<file path="src/rtl/alu_pkg.sv">
// Shared definitions for the ALU and the blocks that sequence it:
// ALU operation codes, flag bit positions and the multiplier sequencer states.
package alu_pkg;

  localparam int XLEN_DEFAULT = 32;

  // ALU operation select codes
  localparam logic [2:0] ALU_ADD    = 3'd0;
  localparam logic [2:0] ALU_SUB    = 3'd1;
  localparam logic [2:0] ALU_AND    = 3'd2;
  localparam logic [2:0] ALU_LSHIFT = 3'd3;

  // Bit positions inside a result-flag vector
  localparam int ZERO = 0;
  localparam int SIGN = 1;
  localparam int FLAG_W = 2;

  // Multiplier sequencer states
  typedef enum logic [1:0] {
    IDLE = 2'd0,
    RUN  = 2'd1,
    DONE = 2'd2
  } seqStateT;

endpackage

</file>
<file path="src/rtl/alu_mul_sequencer_alu.sv">
// Purely combinational ALU shared by the execute stage and the multiplier
// sequencer. The operation is chosen by AluControl; shifts use the low five
// bits of scrB as the shift amount.
module ALU
  import alu_pkg::*;
#(
  parameter int XLEN = XLEN_DEFAULT
) (
  input  logic [XLEN-1:0] scrA,
  input  logic [XLEN-1:0] scrB,
  input  logic [2:0]      AluControl,
  output logic [XLEN-1:0] ALUresult
);

  // Select the result for the requested operation; unknown codes yield zero
  always_comb begin
    ALUresult = '0;
    case (AluControl)
      ALU_ADD:    ALUresult = scrA + scrB;
      ALU_SUB:    ALUresult = scrA - scrB;
      ALU_AND:    ALUresult = scrA & scrB;
      ALU_LSHIFT: ALUresult = scrA << scrB[4:0];
      default:    ALUresult = '0;
    endcase
  end

endmodule

</file>
<file path="src/rtl/alu_mul_sequencer.sv">
// Shift-and-add multiplier controller producing the low XLEN bits of
// opA_i * opB_i. One multiplier bit is consumed per cycle; the loop ends as
// soon as the remaining multiplier bits are all zero, so short multipliers
// finish early. The adder and the multiplicand shifter are two ALU instances
// with their operation tied off.
//
// Handshake: start_i is a request sampled only while IDLE (and only when
// flush_i is low); busy_o stays high from the accepting edge until the edge
// that leaves DONE, and done_o pulses for exactly the one DONE cycle, during
// which product_o/zero_o/sign_o are already valid. Those results are held
// until the next completion. flush_i aborts RUN without a done_o pulse.
module alu_mul_sequencer
  import alu_pkg::*;
#(
  parameter int XLEN = XLEN_DEFAULT
) (
  input  logic            clk,
  input  logic            rst_n,
  input  logic            start_i,
  input  logic            flush_i,
  input  logic [XLEN-1:0] opA_i,
  input  logic [XLEN-1:0] opB_i,
  output logic            busy_o,
  output logic            done_o,
  output logic [XLEN-1:0] product_o,
  output logic            zero_o,
  output logic            sign_o,
  output seqStateT        dbgState
);

  seqStateT          state;
  logic [XLEN-1:0]   mcand;
  logic [XLEN-1:0]   mplier;
  logic [XLEN-1:0]   acc;
  logic [FLAG_W-1:0] flags;
  logic [XLEN-1:0]   addResult;
  logic [XLEN-1:0]   shlResult;

  // Constant shift amount of one for the multiplicand shifter
  localparam logic [XLEN-1:0] SHIFT_ONE = {{(XLEN-1){1'b0}}, 1'b1};

  // Accumulator adder: acc + mcand
  ALU #(.XLEN(XLEN)) u_alu_add (
    .scrA       (acc),
    .scrB       (mcand),
    .AluControl (ALU_ADD),
    .ALUresult  (addResult)
  );

  // Multiplicand shifter: mcand << 1
  ALU #(.XLEN(XLEN)) u_alu_shl (
    .scrA       (mcand),
    .scrB       (SHIFT_ONE),
    .AluControl (ALU_LSHIFT),
    .ALUresult  (shlResult)
  );

  // Sequencer FSM with all datapath registers and registered outputs
  always_ff @(posedge clk or negedge rst_n) begin
    if (!rst_n) begin
      state     <= IDLE;
      mcand     <= '0;
      mplier    <= '0;
      acc       <= '0;
      product_o <= '0;
      flags     <= '0;
      busy_o    <= 1'b0;
      done_o    <= 1'b0;
    end else begin
      done_o <= 1'b0;
      case (state)
        IDLE: begin
          // flush_i wins over a simultaneous request
          if (start_i && !flush_i) begin
            mcand  <= opA_i;
            mplier <= opB_i;
            acc    <= '0;
            busy_o <= 1'b1;
            state  <= RUN;
          end
        end
        RUN: begin
          if (flush_i) begin
            // Abort: results and flags keep the last completed value
            busy_o <= 1'b0;
            state  <= IDLE;
          end else if (mplier == '0) begin
            // No multiplier bits left: publish the accumulator
            product_o   <= acc;
            flags[ZERO] <= (acc == '0);
            flags[SIGN] <= acc[XLEN-1];
            done_o      <= 1'b1;
            state       <= DONE;
          end else begin
            if (mplier[0]) begin
              acc <= addResult;
            end
            mcand  <= shlResult;
            mplier <= mplier >> 1;
          end
        end
        DONE: begin
          // Requests arriving here are dropped; the requester retries in IDLE
          busy_o <= 1'b0;
          state  <= IDLE;
        end
        default: begin
          busy_o <= 1'b0;
          state  <= IDLE;
        end
      endcase
    end
  end

  assign zero_o   = flags[ZERO];
  assign sign_o   = flags[SIGN];
  assign dbgState = state;

endmodule

</file>
<file path="config.mk">
export PLATFORM = asap7
export DESIGN_NAME = alu_mul_sequencer
export DESIGN_NICKNAME = d
export VERILOG_FILES = /design/src/rtl/alu_pkg.sv /design/src/rtl/alu_mul_sequencer_alu.sv /design/src/rtl/alu_mul_sequencer.sv
export SDC_FILE = /design/constraint.sdc
export NUM_CORES = 1
export LEC_CHECK = 0
export BUFFER_PORTS_ARGS = -buffer_cell BUFx2_ASAP7_75t_R
export CORE_MARGIN = 2
export CORE_UTILIZATION = 54
export CORNER = TC
export CTS_CLUSTER_DIAMETER = 25
export DETAILED_ROUTE_END_ITERATION = 8
export PLACE_DENSITY = 0.88
export SLEW_MARGIN = 40
export SYNTH_ARGS = -nofsm -noshare
export SYNTH_HDL_FRONTEND = slang
export SYNTH_SLANG_ARGS = --single-unit
export TNS_END_PERCENT = 100
</file>
<file path="constraint.sdc">
# times in ps, capacitances in fF
create_clock -name clk -period 390 [get_ports clk]
set_input_delay 78 -clock clk [delete_from_list [all_inputs] [get_ports clk]]
set_output_delay 78 -clock clk [all_outputs]
set_load 3 [all_outputs]
</file>
==> results of run 1 <==
-- cell families after synthesis --
group,Yosys count,synth area share [%]
AOI/OAI and AO/OA,306,25.6
and+or+nand+nor,284,19.5
xor gates and xnor gates,60,7.25
buffers and inverters,147,7.05
other,1,0.0327
DFF,133,37.7
adders and majority gates,29,2.90
-- state kept, by name, summed over array words and instances, names as in the netlist --
register / flops
flags: 1
mplier: 32
product_o: 32
mcand: 32
acc: 32
done_o: 1
busy_o: 1
dbgState: 2
-- placed cells by master, fill, tap and decap left out, types with 9 or more instances in the layout --
cell / netlist / routed
AND2x2: 34 / 34
AND3x1: 21 / 21
AND4x1: 20 / 20
AND5x1: 9 / 9
AO21x1: 43 / 42
AOI21x1: 67 / 67
BUFx10: 0 / 21
BUFx2: 57 / 107
BUFx3: 15 / 83
DFFASRHQNx1: 133 / 133
INVx1: 66 / 65
MAJx2: 28 / 28
NAND2x1: 106 / 105
OA211x2: 68 / 68
OA21x2: 80 / 80
OAI21x1: 32 / 32
OR2x2: 57 / 57
OR3x1: 13 / 13
TIEHIx1: 1 / 133
XNOR2x2: 21 / 21
XOR2x2: 34 / 34
-- what timing repair did --
item | 4_1_cts | 5_1_grt
pin swaps | 1 | 7
setup endpoints to repair | 5 | 60
resized for setup | 2 | 4
setup buffers | 1 | 4
gates cloned | 0 | 0
-- metrics by stage --
step	hold slack, ps	util [%]
global route	10.5	65.6
detailed placement	63.9	63.2
global placement	63.0	63.2
CTS	12.7	65.4
finish	9.60	65.6
floorplan	56.8	-
-- final cells by class --
cell class              count  share of cell area, %
multi-input cells         679                   46.8
flip-flops and latches    133                   31.9
repair buffers            197                   10.3
tie cells                 133                   3.68
clock buffers              27                   3.12
well taps                 114                   2.10
inverters                  67                   1.88
clock inverters             5                  0.249
-- worst reg2reg max path: stages, from the launching register on --
cell	delay (ps)
DFFASRHQNx1	64
NOR2x1	20
FAx1	27
MAJx2	36
OR4x1	43
AO21x1	28
AO211x2	31
OR3x1	30
OA211x2	36
XOR2x2	36
AND3x1	24
AO21x1	16
-- layer usage --
| layer | global-route usage (%) | vias to the layer above |
|---|---|---|
| M1 | - | 3694 |
| M2 | 21.2 | 5477 |
| M3 | 18.0 | 746 |
| M4 | 2.88 | 80 |
| M5 | 1.88 | 0 |
| M6 | 0 | 0 |
| M7 | 0 | - |
-- where the power goes --
part           internal (mW)  switching (mW)  total [mW]
registers              0.486           0.134       0.620
clock network          0.260           0.162       0.421
logic                  0.738           0.653        1.39
-- worst paths after layout --
kind,cells past startpoint,end
max in group asynchronous,2,mplier[19]
min in group clk,3,dbgState[1]
worst min-delay path,1,product_o[28]
worst max-delay path,11,acc[26]
worst min register to register,1,mplier[24]
worst max register to register,11,acc[26]
==> impl_metrics.yaml, run 1 <==
floorplanning:
  rows: 57
  die_h_um: 19.7
  start_util_pct: 55.5
  core_area_um2: 241
  pin_count: 106
  die_area_um2: 390
  fp.dieW_um: 19.7
power_and_ir_drop:
  power.density_nw_per_um2: 15400
  power_mw: 2.43
  peakVddDrop_mv: 6.14
  p_leak_nw: 121
finish:
  area_delta_synth_final_pct: 18.2
  multi_input_comb_area_um2: 73.9
  regArea_um2: 50.4
  diodes: 0
  nets: 1297
  drive_gt1_share_pct: 45.5
  nFillCells: 1225
  final_cells: 1355
  finish.instance_area_um2: 158
logic_synthesis:
  synth_area_per_cell_um2: 0.139
  yosysUniqueCellTypes: 38
  synthArstFlopShare_pct: 100
  ys.warnings.count: 1
  synth_top_cell_by_area: "DFFASRHQNx1"
  synth_area_leaders: "DFFASRHQNx1 38%, NAND2x1 6.9%, OA21x2 6.1%"
  seq_area_frac_synth_pct: 37.7
  synthCells: 960
  synth_top_area_share_pct: 37.7
  syn_area_um2: 134
  ys.flop_type: "DFFASRHQNx1"
  ys_top_cells_by_count: "133 x DFFASRHQNx1, 106 x NAND2x1, 80 x OA21x2"
  yosysMostFrequentCell: "DFFASRHQNx1"
  ys_ff_latch: 133
route:
  antenna_left: 0
  wl_m2_um: 1010
  highest_layer: "M5"
  via_count: 9997
  wl_um: 2880
  drt_iter0_drc: 397
  wl_m3_um: 1410
  post_drt_via_cell_ratio: 7.38
  dr.pass1.iters: 4
  drc: 0
  routedWlPerCell_um: 2.13
  wl_m4_um: 384
worst_setup_path:
  critical_path.startpoint: "mcand[0]"
  cp.buffers_inverters: 0
  cp.required_ps: 454
  end_kind: "flip-flop"
  r2r_setup_slack_ps: -21
  critical_path.cell_chain: "NOR2x1, FAx1, MAJx2, OR4x1, AO21x1, AO211x2, OR3x1, OA211x2, XOR2x2, AND3x1, AO21x1"
  critPathKind: "flip-flop to flip-flop"
  max_stage_delay_ps: 64
  worst_path_most_repeated_cell: "AO21x1"
  crit_fanout: 4
  crit_arrival_ps: 475
  slowest_stage: "DFFASRHQNx1"
  cp_top_family: "simple AND/OR/NAND/NOR gates"
  startpoint_type: "flip-flop"
  rr_startpoint: "mcand[0]"
clocking:
  cts_tree: "built"
  htree_levels: 4
  root_buffer: "BUFx4"
  worstSkewPairLatency_ps: 85
  numCtsBuffers: 17
  clkTransAtPathRegs_ps: 16
  cts_hold_buffers: 0
  ctsLongestPathBuffers: 2
  cts_num_sinks: 133
sta:
  finalCriticalPeriod_ps: 411
  setup_viol: 3
  finalClockSkew_ps: 5.84
  drv_slew: 0
  rsz0062_at_grt: "true"
  final.setup.tns_ps: -26.1
  period_share_pct: 105
  max_slew_margin_pct: 52.6
  fmax_mhz: 2440
  final.setup.worst_slack_ps: -20.5
  final_hold_viol_count: 0
  worstMarginPinSlew_ps: 152
placed_design:
  dp_cells: 1318
  gp_congestion: 0.570
  numPortBuffers: 105
  dpl.hpwl_um: 2260
  placed_cell_area_um2: 152
  preCtsSetupSlack_ps: -23.2
global_route:
  grtUsageTotal_pct: 9.00
  grt_start_max_net_pins: 89
  grt_overflow_total: 0
  first_global_vias: 8999
  grt_pass1_wl_um: 4580
run_status:
  failed_checks: "setup timing"
  outcome: "finished with violations"
flow_run:
  maxCapViolations: 0
min_path:
  min_path_type: "input port to asynchronous set/reset pin"
No activity file was read; power rests on OpenSTA's default activity.
==> run 2: changes to the inputs <==
- ABC_AREA: not set -> 1
- CORE_UTILIZATION: 54 -> 55
==> impl_metrics.yaml, run 2 <==
sta:
  finalClockSkew_ps: 5.69
  rsz0062_at_grt: "false"
  period_share_pct: 87.2
  fmax_mhz: 2940
  setup_viol: 0
  hold-worst-slack_ps: 2.53
  final.setup.worst_slack_ps: 49.9
  max_slew_margin_pct: 62.6
  finalCriticalPeriod_ps: 340
  drv_slew: 0
  final_hold_viol_count: 0
  final.setup.tns_ps: 0
  worstMarginPinSlew_ps: 120
logic_synthesis:
  synth_top_cell_by_area: "DFFASRHQNx1"
  synth_top_area_share_pct: 34.3
  synth_area_leaders: "DFFASRHQNx1 34%, NOR2x1 11%, AO21x1 9.7%"
  seq_area_frac_synth_pct: 34.3
  synthAdderAreaFrac_pct: 1.03
  synthArstFlopShare_pct: 100
  synth_area_per_cell_um2: 0.127
  ys_top_cells_by_count: "187 x NOR2x1, 163 x AO21x1, 146 x INVx1"
  yosysMostFrequentCell: "NOR2x1"
  ys.flop_type: "DFFASRHQNx1"
  syn_area_um2: 147
  yosysUniqueCellTypes: 35
  ys_ff_latch: 133
  ys.warnings.count: 1
  synth-xor-area-share_pct: 6.80
  synthCells: 1157
  synth_compound_area_share_pct: 23.7
  synth_comb_area_leader: "simple AND/OR/NAND/NOR gates"
  synthSimpleGateAreaFrac_pct: 25.8
route:
  via_count: 10500
  wl_m4_um: 422
  dr.pass1.iters: 4
  post_drt_via_cell_ratio: 6.97
  drc: 0
  antenna_left: 0
  drt_iter0_drc: 239
  wl_m3_um: 1440
  wl_um: 3150
  wl_m2_um: 1160
  routedWlPerCell_um: 2.08
clocking:
  clkTransAtPathRegs_ps: 15
  root_buffer: "BUFx4"
  cts_hold_buffers: 0
  numCtsBuffers: 17
  cts_setup_buffers: 0
  worstSkewPairLatency_ps: 85
  cts_tree: "built"
  cts_num_sinks: 133
  cts_resized: 0
  htree_levels: 4
  ctsLongestPathBuffers: 2
floorplanning:
  fp.dieW_um: 20.3
  die_area_um2: 414
  die_h_um: 20.3
  core_area_um2: 259
  start_util_pct: 56.7
  pin_count: 106
  rows: 59
finish:
  nFillCells: 1322
  final_cells: 1513
  final_common_cell: "NOR2x1"
  drive_gt1_share_pct: 24.2
  area_delta_synth_final_pct: 13.5
  nets: 1451
  layout_common_cells: "187 x NOR2x1, 163 x AO21x1, 145 x INVx1, 133 x DFFASRHQNx1, 133 x TIEHIx1"
  diodes: 0
  finish.utilization_pct: 64.3
power_and_ir_drop:
  power.density_nw_per_um2: 11800
  p_leak_nw: 125
  peakVddDrop_mv: 4.63
worst_setup_path:
  rr_startpoint: "acc[1]"
  critPathKind: "flip-flop to output port"
  crit_fanout: 12
  cp.required_ps: 312
  crit_arrival_ps: 262
  end_kind: "output port"
  rr_endpoint: "acc[30]"
  critical_path.startpoint: "dbgState[0]"
  r2r_setup_slack_ps: 53
  r2r_cells: 10
  startpoint_type: "flip-flop"
placed_design:
  preCtsSetupSlack_ps: 58.2
  numPortBuffers: 105
  gp_congestion: 0.666
  dpl.hpwl_um: 2540
  dp_cells: 1481
min_path:
  min_path_type: "input port to asynchronous set/reset pin"
global_route:
  grtUsageTotal_pct: 9.25
  grt_overflow_total: 0
  first_global_vias: 9627
  grt_pass1_wl_um: 4970
  grt_start_max_net_pins: 62
flow_run:
  maxCapViolations: 0
run_status:
  outcome: "completed"
## run 2: metrics by stage
step / power (mW) / instance area, um2
after floorplan: 1.43 / 153
after global placement: 1.51 / 161
after detailed placement: 1.53 / 161
after CTS: 1.96 / 167
after global routing: 2.03 / 167
final: 1.97 / 167
## run 2: routing by layer
layer | vias to the layer above | track usage (%) | part of all wire (%)
M5 | 2 | 2.77 | 3.9
M2 | 5703 | 22.3 | 37
M3 | 729 | 17.5 | 46
M1 | 4033 | - | -
M7 | - | 0 | 0
M4 | 77 | 2.87 | 13
M6 | 0 | 0 | 0.063
## run 2: how the worst max path moves through the flow
stage | end | slack (ps) | cells after the start
3_5_place_dp | acc[26] | 58 | 10
5_1_grt | dbgState[0] | 37 | 2
6_report | dbgState[0] | 50 | 2
3_3_place_gp | acc[26] | 66 | 10
4_1_cts | dbgState[0] | 44 | 2
2_1_floorplan | acc[28] | 83 | 11
## run 2: kinds of logic after synthesis
group | count (synthesis)
buf+inv | 211
other cells | 1
fa+ha+maj | 11
xor+xnor | 62
compound gates | 335
simple gates | 404
flops | 133
## run 2: area by class of cell
type / instances / area (um2) / area share (%)
repair buffers: 127 / 10.1 / 6.05
multi-input cells: 812 / 84.1 / 50.5
clock inverters: 4 / 0.321 / 0.193
well taps: 118 / 3.44 / 2.07
clock buffers: 28 / 5.23 / 3.14
flip-flops and latches: 133 / 50.4 / 30.3
inverters: 158 / 7.16 / 4.30
tie cells: 133 / 5.82 / 3.49
## run 2: power by group
part / switching, mW / internal (mW) / leakage, nW
logic: 0.510 / 0.418 / 94.5
clock network: 0.164 / 0.275 / 8.01
registers: 0.157 / 0.448 / 22.8
total: 0.830 / 1.14 / 125
## run 2: critical path: stages (launching register included)
cell and delay [ps]:
DFFASRHQNx1 77, INVx1 57, BUFx2 41
==> run 3: changes to the inputs <==
- CORE_UTILIZATION: 55 -> 36
- PLACE_DENSITY: 0.88 -> 0.66
- SKIP_CTS_REPAIR_TIMING: not set -> 1
==> impl_metrics.yaml, run 3 (synthesized netlist as in run 2, its figures left out) <==
clocking:
  clkTransAtPathRegs_ps: 17
  cts_num_sinks: 133
  root_buffer: "BUFx4"
  numCtsBuffers: 17
  ctsLongestPathBuffers: 2
  htree_levels: 4
  worstSkewPairLatency_ps: 87
  cts_tree: "built"
global_route:
  first_global_vias: 9512
  grt_start_max_net_pins: 54
  grt_overflow_total: 0
  grt_pass1_wl_um: 5270
  grtUsageTotal_pct: 7.05
floorplanning:
  die_h_um: 24.2
  fp.dieW_um: 24.2
  start_util_pct: 36.6
  core_area_um2: 401
  rows: 74
  die_area_um2: 585
  pin_count: 106
route:
  drt_iter0_drc: 176
  antenna_left: 0
  wl_um: 3430
  drc: 0
  via_count: 10400
  post_drt_via_cell_ratio: 6.71
  dr.pass1.iters: 4
  routedWlPerCell_um: 2.23
finish:
  final_cells: 1543
  layout_common_cells: "187 x NOR2x1, 163 x AO21x1, 145 x INVx1, 133 x DFFASRHQNx1, 133 x TIEHIx1"
  diodes: 0
  finish.utilization_pct: 41.7
  drive_gt1_share_pct: 24.2
  final_common_cell: "NOR2x1"
  area_delta_synth_final_pct: 14.1
  nets: 1451
sta:
  finalClockSkew_ps: 7.23
  rsz0062_at_grt: "false"
  setup_viol: 0
  drv_slew: 0
  finalCriticalPeriod_ps: 351
  fmax_mhz: 2850
  period_share_pct: 89.9
  final_hold_viol_count: 0
  hold-worst-slack_ps: 20.4
  worstMarginPinSlew_ps: 178
  final.setup.worst_slack_ps: 39.4
  final.setup.tns_ps: 0
  max_slew_margin_pct: 44.4
worst_setup_path:
  critPathKind: "flip-flop to flip-flop"
  slowest_stage: "DFFASRHQNx1"
  cp.required_ps: 450
  crit_fanout: 30
  end_kind: "flip-flop"
  r2r_setup_slack_ps: 39
  crit_arrival_ps: 410
  max_stage_delay_ps: 73
  critical_path.cell_chain: "AND4x1, NAND2x1, NOR2x1, AOI21x1, OAI21x1, BUFx3, INVx1, OAI22x1"
  startpoint_type: "flip-flop"
  critical_path.startpoint: "mplier[5]"
  rr_startpoint: "mplier[5]"
power_and_ir_drop:
  peakVddDrop_mv: 3.78
  p_leak_nw: 125
  power.density_nw_per_um2: 11600
min_path:
  min_path_type: "input port to asynchronous set/reset pin"
placed_design:
  numPortBuffers: 105
  gp_congestion: 0.593
  dp_cells: 1511
  preCtsSetupSlack_ps: 46.1
  dpl.hpwl_um: 2810
flow_run:
  maxCapViolations: 0
run_status:
  outcome: "completed"
==> run 3: changes by cell type in the layout (fill, tap and decap cells not counted), moves of 2 or more <==
| cell | before | now |
|---|---|---|
| BUFx8 | 4 | 0 |
| INVx4 | 3 | 6 |
| BUFx10 | 21 | 19 |
| INVx6 | 0 | 2 |
| CKINVDCx5p33 | 0 | 2 |
==> run 3: power by group <==
part | internal [mW] | switching (mW) | total, mW
sequential | 0.447 | 0.155 | 0.602
combinational | 0.420 | 0.509 | 0.929
clock | 0.229 | 0.188 | 0.417
==> run 3: area by class of cell <==
type | count | area [um2]
Fill cell | 2085 | 234
Multi-Input combinational cell | 812 | 84.1
Sequential cell | 133 | 50.4
Timing Repair Buffer | 127 | 10.1
Inverter | 158 | 7.16
Tie cell | 133 | 5.82
Tap cell | 148 | 4.32
Clock buffer | 21 | 4.05
Clock inverter | 11 | 1.49
==> run 3: per-stage QoR <==
stage	area, um2	power [mW]
final	167	1.95
after global routing	167	2.02
after CTS	167	1.95
after detailed placement	162	1.54
after global placement	162	1.53
after floorplan	153	1.43
==> run 3: metal layers <==
metal	track usage [%]	wire, um	vias up	share of wire [%]
M1	-	-	4030	-
M2	17.3	1430	5711	42
M3	13.2	1560	557	45
M4	2.52	362	55	11
M5	1.51	84	0	2.4
M6	0	0	0	0
M7	0	0	-	0
==> run 3: path summary, 6_finish.rpt <==
| check | end | cells after the start |
|---|---|---|
| worst max-delay path | acc[1] | 8 |
| worst min-delay path | mcand[13] | 1 |
| worst max register to register | acc[1] | 8 |
| worst min register to register | product_o[14] | 2 |
| max in group asynchronous | mplier[6] | 2 |
| min in group clk | mcand[0] | 3 |
==> run 3: critical path, delay by kind of cell, from the launching register on <==
kind | cells | cell delay [ps]
flip-flops | 1 | 73
AO/OA/AOI/OAI | 3 | 68
buffers and inverters | 2 | 96
AND/OR/NAND/NOR | 3 | 69
